File: src/rtl/fetch_unit_pkg.sv
// Shared types and constants for the instruction fetch stage.
package fetch_unit_pkg;

  localparam int unsigned XLEN = 16;

  localparam logic [XLEN-1:0] RESET_PC_DEFAULT = 16'h0000;

  typedef enum logic [1:0] {
    ISSUE = 2'd0,
    WAIT  = 2'd1,
    HOLD  = 2'd2,
    DRAIN = 2'd3
  } fetch_state_t;

  // Wraps modulo 2^XLEN; no carry is reported.
  function automatic logic [XLEN-1:0] pc_add(input logic [XLEN-1:0] a,
                                             input logic [XLEN-1:0] b);
    return a + b;
  endfunction

endpackage

File: src/rtl/fetch_buf.sv
// One-entry {instr, pc} register with valid; load beats drain, flush beats both.
module fetch_buf
  import fetch_unit_pkg::*;
(
  input  logic            clk,
  input  logic            rst_n,
  input  logic            i_load,
  input  logic            i_flush,
  input  logic            i_ready,
  input  logic [XLEN-1:0] i_instr,
  input  logic [XLEN-1:0] i_pc,
  output logic            o_valid,
  output logic [XLEN-1:0] o_instr,
  output logic [XLEN-1:0] o_pc
);

  logic            r_valid;
  logic [XLEN-1:0] r_instr;
  logic [XLEN-1:0] r_pc;

  always_ff @(posedge clk or negedge rst_n) begin
    if (!rst_n) begin
      r_valid <= 1'b0;
      r_instr <= '0;
      r_pc    <= '0;
    end else if (i_flush) begin
      r_valid <= 1'b0;
    end else if (i_load) begin
      r_valid <= 1'b1;
      r_instr <= i_instr;
      r_pc    <= i_pc;
    end else if (i_ready) begin
      r_valid <= 1'b0;
    end
  end

  assign o_valid = r_valid;
  assign o_instr = r_instr;
  assign o_pc    = r_pc;

endmodule

File: src/rtl/fetch_unit.sv
// Instruction fetch: PC register, single-outstanding memory request FSM,
// output buffer to decode and a hold slot for responses decode cannot take.
module fetch_unit
  import fetch_unit_pkg::*;
#(
  parameter logic [XLEN-1:0] RESET_PC = RESET_PC_DEFAULT,
  parameter logic [XLEN-1:0] PC_STEP  = 16'd1
) (
  input  logic            clk,
  input  logic            rst_n,
  output logic            imem_req,
  output logic [XLEN-1:0] imem_addr,
  input  logic            imem_valid,
  input  logic [XLEN-1:0] imem_rdata,
  input  logic            redirect_valid,
  input  logic [XLEN-1:0] redirect_pc,
  output logic            instr_valid,
  output logic [XLEN-1:0] instr,
  output logic [XLEN-1:0] instr_pc,
  input  logic            instr_ready,
  output logic [XLEN-1:0] PC
);

  fetch_state_t    r_state;
  fetch_state_t    w_state_nxt;
  logic [XLEN-1:0] r_pc;
  logic [XLEN-1:0] w_pc_nxt;

  logic            w_out_free;
  logic            w_resp_take;
  logic            w_out_load;
  logic            w_hold_load;
  logic            w_hold_take;
  logic            w_hold_valid;
  logic [XLEN-1:0] w_hold_instr;
  logic [XLEN-1:0] w_hold_pc;
  logic [XLEN-1:0] w_out_instr;
  logic [XLEN-1:0] w_out_pc;

  assign w_out_free  = !instr_valid || instr_ready;
  assign w_resp_take = (r_state == WAIT) && imem_valid && !redirect_valid;
  assign w_hold_load = w_resp_take && !w_out_free;
  assign w_hold_take = (r_state == HOLD) && instr_ready && w_hold_valid && !redirect_valid;
  assign w_out_load  = (w_resp_take && w_out_free) || w_hold_take;
  assign w_out_instr = w_hold_take ? w_hold_instr : imem_rdata;
  assign w_out_pc    = w_hold_take ? w_hold_pc : r_pc;

  // PC only advances once the instruction lands in the output buffer,
  // so the hold slot carries the not-yet-advanced PC.
  always_comb begin
    w_pc_nxt = r_pc;
    if (redirect_valid) begin
      w_pc_nxt = redirect_pc;
    end else if (w_out_load) begin
      w_pc_nxt = pc_add(r_pc, PC_STEP);
    end
  end

  always_comb begin
    w_state_nxt = r_state;
    unique case (r_state)
      ISSUE: w_state_nxt = redirect_valid ? ISSUE : WAIT;
      WAIT: begin
        if (redirect_valid) begin
          w_state_nxt = imem_valid ? ISSUE : DRAIN;
        end else if (imem_valid) begin
          w_state_nxt = w_out_free ? ISSUE : HOLD;
        end
      end
      HOLD: begin
        if (redirect_valid || w_hold_take) begin
          w_state_nxt = ISSUE;
        end
      end
      DRAIN: w_state_nxt = imem_valid ? ISSUE : DRAIN;
      default: w_state_nxt = ISSUE;
    endcase
  end

  always_ff @(posedge clk or negedge rst_n) begin
    if (!rst_n) begin
      r_state <= ISSUE;
      r_pc    <= RESET_PC;
    end else begin
      r_state <= w_state_nxt;
      r_pc    <= w_pc_nxt;
    end
  end

  fetch_buf u_out_buf (
    .clk     (clk),
    .rst_n   (rst_n),
    .i_load  (w_out_load),
    .i_flush (redirect_valid),
    .i_ready (instr_ready),
    .i_instr (w_out_instr),
    .i_pc    (w_out_pc),
    .o_valid (instr_valid),
    .o_instr (instr),
    .o_pc    (instr_pc)
  );

  fetch_buf u_hold_buf (
    .clk     (clk),
    .rst_n   (rst_n),
    .i_load  (w_hold_load),
    .i_flush (redirect_valid),
    .i_ready (w_hold_take),
    .i_instr (imem_rdata),
    .i_pc    (r_pc),
    .o_valid (w_hold_valid),
    .o_instr (w_hold_instr),
    .o_pc    (w_hold_pc)
  );

  // Reset state is ISSUE, so the strobe is gated to stay low during reset.
  assign imem_req  = rst_n && (r_state == ISSUE) && !redirect_valid;
  assign imem_addr = r_pc;
  assign PC        = r_pc;

endmodule
File: config.mk
export PLATFORM = ihp-sg13g2
export DESIGN_NAME = fetch_unit
export DESIGN_NICKNAME = d
export VERILOG_FILES = /design/src/rtl/fetch_unit_pkg.sv /design/src/rtl/fetch_buf.sv /design/src/rtl/fetch_unit.sv
export SDC_FILE = /design/constraint.sdc
export NUM_CORES = 1
export LEC_CHECK = 0
export ABC_AREA = 1
export BUFFER_PORTS_ARGS = -buffer_cell sg13g2_buf_2
export CAP_MARGIN = 20
export CORE_ASPECT_RATIO = 0.7
export CORE_MARGIN = 22
export CORE_UTILIZATION = 43
export DETAILED_ROUTE_END_ITERATION = 16
export PLACE_DENSITY = 0.78
export SYNTH_ARGS = -nofsm -noshare
export SYNTH_HDL_FRONTEND = slang
export SYNTH_SLANG_ARGS = --single-unit
File: constraint.sdc
create_clock -name clk -period 1.8 [get_ports clk]
set_clock_uncertainty 0.15 [all_clocks]
set_input_delay 0.36 -clock clk [delete_from_list [all_inputs] [get_ports clk]]
set_output_delay 0.36 -clock clk [all_outputs]
set_load 0.01 [all_outputs]
==> flow_metrics.env <==
export IMPL_grt_max_degree=17
export IMPL_crit_type="reg2reg"
export IMPL_grt_util_all_layers_pct=7.46
export IMPL_setup_ws_ps=128
export IMPL_ff_latch_area_mm2=0.00412
export IMPL_grt_pass1_wl_um=23800
export IMPL_postSynthCellCount=377
export IMPL_leakagePower_nw=474
export IMPL_area_growth_pct=28.5
export IMPL_dp_cells=497
export IMPL_timing_rr_start="PC[1]$_DFFE_PN0P_"
export IMPL_grt_setup_unrepaired="false"
export IMPL_grt_pass1_vias=3403
export IMPL_overflow=0
export IMPL_layout_commonest_cell="sg13g2_buf_2"
export IMPL_n_tap_cell=0
export IMPL_power_density_mw_per_mm2=746
export IMPL_category_of_the_worst_setup_path_launch_point="register"
export IMPL_final_cell_mix="sg13g2_buf_2, sg13g2_dfrbpq_1, sg13g2_o21ai_1"
export IMPL_timing_setup_tns_ps=0
export IMPL_synth_yosys_warnings=1
export IMPL_route_detailed_wl_per_inst_um=29.9
export IMPL_filler_cell_count=811
export IMPL_placementRows=27
export IMPL_layout_drive_gt1_share_pct=25.1
export IMPL_final_instance_count_excl_fill=529
export IMPL_clock_tree_htree_level_count=4
export IMPL_slew_headroom_pct=90.1
export IMPL_max_freq_mhz=598
export IMPL_critPathLaunch="PC[1]$_DFFE_PN0P_"
export IMPL_buffer_ports_inserted=102
export IMPL_drt_vias_per_instance=6.13
export IMPL_mappedNetlistNets=414
export IMPL_cp_required_ps=1830
export IMPL_clock_tree_buffer_depth=2
export IMPL_worst_r2r_setup_slack_ps=130
export IMPL_tightest_slew_ps=249
export IMPL_final_min_period_over_clock_period_pct=92.9
export IMPL_vias=3241
export IMPL_critical_path_peak_fanout=5
export IMPL_critical_path_endpoint="PC[15]$_DFFE_PN0P_"
export IMPL_synth_ff_latch_count=84
export IMPL_insertion_delay_ps=300
export IMPL_dieArea_mm2=0.0288
export IMPL_floorplan_core_area_mm2=0.0152
export IMPL_multiInputGateArea_mm2=0.00207
export IMPL_setup_violations_final=0
export IMPL_numCtsBuffers=17
export IMPL_cts_reportedPaths_clkPinSlew_ps=30
export IMPL_min_delay_path_class="in2reg"
export IMPL_cts_root_buffer="sg13g2_buf_8"
export IMPL_detailedPlace_worstSlack_ps=58.6
export IMPL_syn_mean_instance_area_um2=17.9
export IMPL_ff2ff_path_depth=11
export IMPL_synth_cell_types=21
export IMPL_post_synth_instance_area_mm2=0.00673
export IMPL_die_x_um=194
export IMPL_drt_initial_drc_count=152
export IMPL_reg_to_reg_critical_path_endpoint="PC[15]$_DFFE_PN0P_"
export IMPL_initial_utilization_pct=44.2
export IMPL_fanout_violations=1
export IMPL_drc=0
export IMPL_clock_sinks=84
export IMPL_cts_tree="built"
export IMPL_finalWeightedCongestion=0.511
export IMPL_final_stage_net_count=556
export IMPL_hpwlAfterDp_um=12200
export IMPL_max_cap_violations=0
export IMPL_failing_checks="fanout limit"
export IMPL_fp_dieH_um=149
export IMPL_postRouteWirelength_um=15800
export IMPL_synthFlopType="sg13g2_dfrbpq_1"
export IMPL_antenna_left=0
export IMPL_cp_data_arrival_time_ps=1700
export IMPL_antenna_found_initial=0
export IMPL_ir_drop_mv=5.32
export IMPL_drt_pre_antenna_iters=4
export IMPL_antenna_diode_count=0
export IMPL_fin_crit_ps=1670
export IMPL_post_layout_total_power_w=0.00645
export IMPL_finalHoldViolations=0
export IMPL_top_level_ports=103
export IMPL_end_kind="register"
export IMPL_drv_slew=0
export IMPL_outcome="complete, but fails checks"
export IMPL_ys_seq_area_share_pct=61.2
==> cell families after synthesis <==
kind of cell | after synthesis | synth area share [%]
xor gates and xnor gates | 7 | 1.51
AOI/OAI and AO/OA | 114 | 16.7
and+or+nand+nor | 72 | 8.85
DFF | 84 | 61.2
muxes | 14 | 3.78
buffers and inverters | 86 | 8.04
==> where the power goes <==
group | internal [W] | switching, W | total [W]
Clock | 0.00135 | 0.000603 | 0.00195
Sequential | 0.00328 | 0.000234 | 0.00352
Combinational | 0.000456 | 0.000522 | 0.000979
Total | 0.00509 | 0.00136 | 0.00645
==> metrics by stage <==
stage / cell area, um^2 / utilization, % / hold slack [ps]
floorplan: 6730 / - / 119
global placement: 7810 / 51.3 / 129
detailed placement: 7810 / 51.3 / 135
CTS: 8620 / 56.6 / 53.4
global route: 8650 / 56.8 / 53.6
finish: 8650 / 56.8 / 63.6
==> critical path, cell delays in order, from the launching register on <==
cell	delay, ps
sg13g2_dfrbpq_2	230
sg13g2_nand2_2	110
sg13g2_nor3_2	140
sg13g2_nand4_1	120
sg13g2_buf_2	110
sg13g2_nor3_2	80
sg13g2_nand4_1	190
sg13g2_nor3_2	190
sg13g2_nand2_1	80
sg13g2_nand2_1	40
sg13g2_nand3_1	70
sg13g2_nand2_1	40
==> layer usage <==
metal | wire (um) | global-route usage, % | part of all wire, %
Metal5 | 3 | 0 | 0.019
Metal4 | 498 | 0 | 3.1
Metal3 | 7060 | 12.3 | 45
Metal2 | 8250 | 18.2 | 52
==> registers in the layout, indices dropped and copies added, names as in the netlist <==
register / flops
u_out_buf.o_valid: 1
u_out_buf.o_instr: 16
r_state: 2
u_hold_buf.o_valid: 1
u_hold_buf.o_pc: 16
u_hold_buf.o_instr: 16
u_out_buf.o_pc: 16
PC: 16
==> synthesized netlist by cell type (3+ instances only) <==
library cell     count  area, um^2
sg13g2_dfrbpq_1     84        4120
sg13g2_o21ai_1      65         590
sg13g2_inv_1        48         261
sg13g2_a22oi_1      46         499
sg13g2_nand2_1      43         312
sg13g2_buf_1        35         254
sg13g2_mux2_1       14         254
sg13g2_nand3_1      12         109
sg13g2_xnor2_1       7         102
sg13g2_nor2_1        5        36.3
sg13g2_nor3_2        3        49.0
==> worst min-delay path by stage <==
stage / slack [ps] / cells after the start / end / from
2_1_floorplan: 120 / 2 / u_hold_buf.o_instr[13]$_DFFE_PN0P_ / u_hold_buf.o_instr[13]$_DFFE_PN0P_
3_3_place_gp: 130 / 2 / u_hold_buf.o_pc[2]$_DFFE_PN0P_ / u_hold_buf.o_pc[2]$_DFFE_PN0P_
6_report: 60 / 2 / r_state[0]$_DFFE_PN0P_ / imem_valid
3_5_place_dp: 130 / 2 / u_hold_buf.o_pc[13]$_DFFE_PN0P_ / u_hold_buf.o_pc[13]$_DFFE_PN0P_
5_1_grt: 50 / 2 / r_state[0]$_DFFE_PN0P_ / imem_valid
4_1_cts: 50 / 2 / r_state[0]$_DFFE_PN0P_ / imem_valid
==> final cells by class <==
type                            instances  area share [%]
Clock buffer                           17            8.66
Clock inverter                         12           0.755
Inverter                               51            3.31
Multi-Input combinational cell        207            24.0
Sequential cell                        84            47.6
Timing Repair Buffer                  158            15.7
==> repair_timing <==
item                                    CTS  global route
endpoints found under the setup margin    0             4
hold buffers                              0             0
resized for setup                         0             1
setup buffers                             0             3
(Power assumes the default switching activity.)
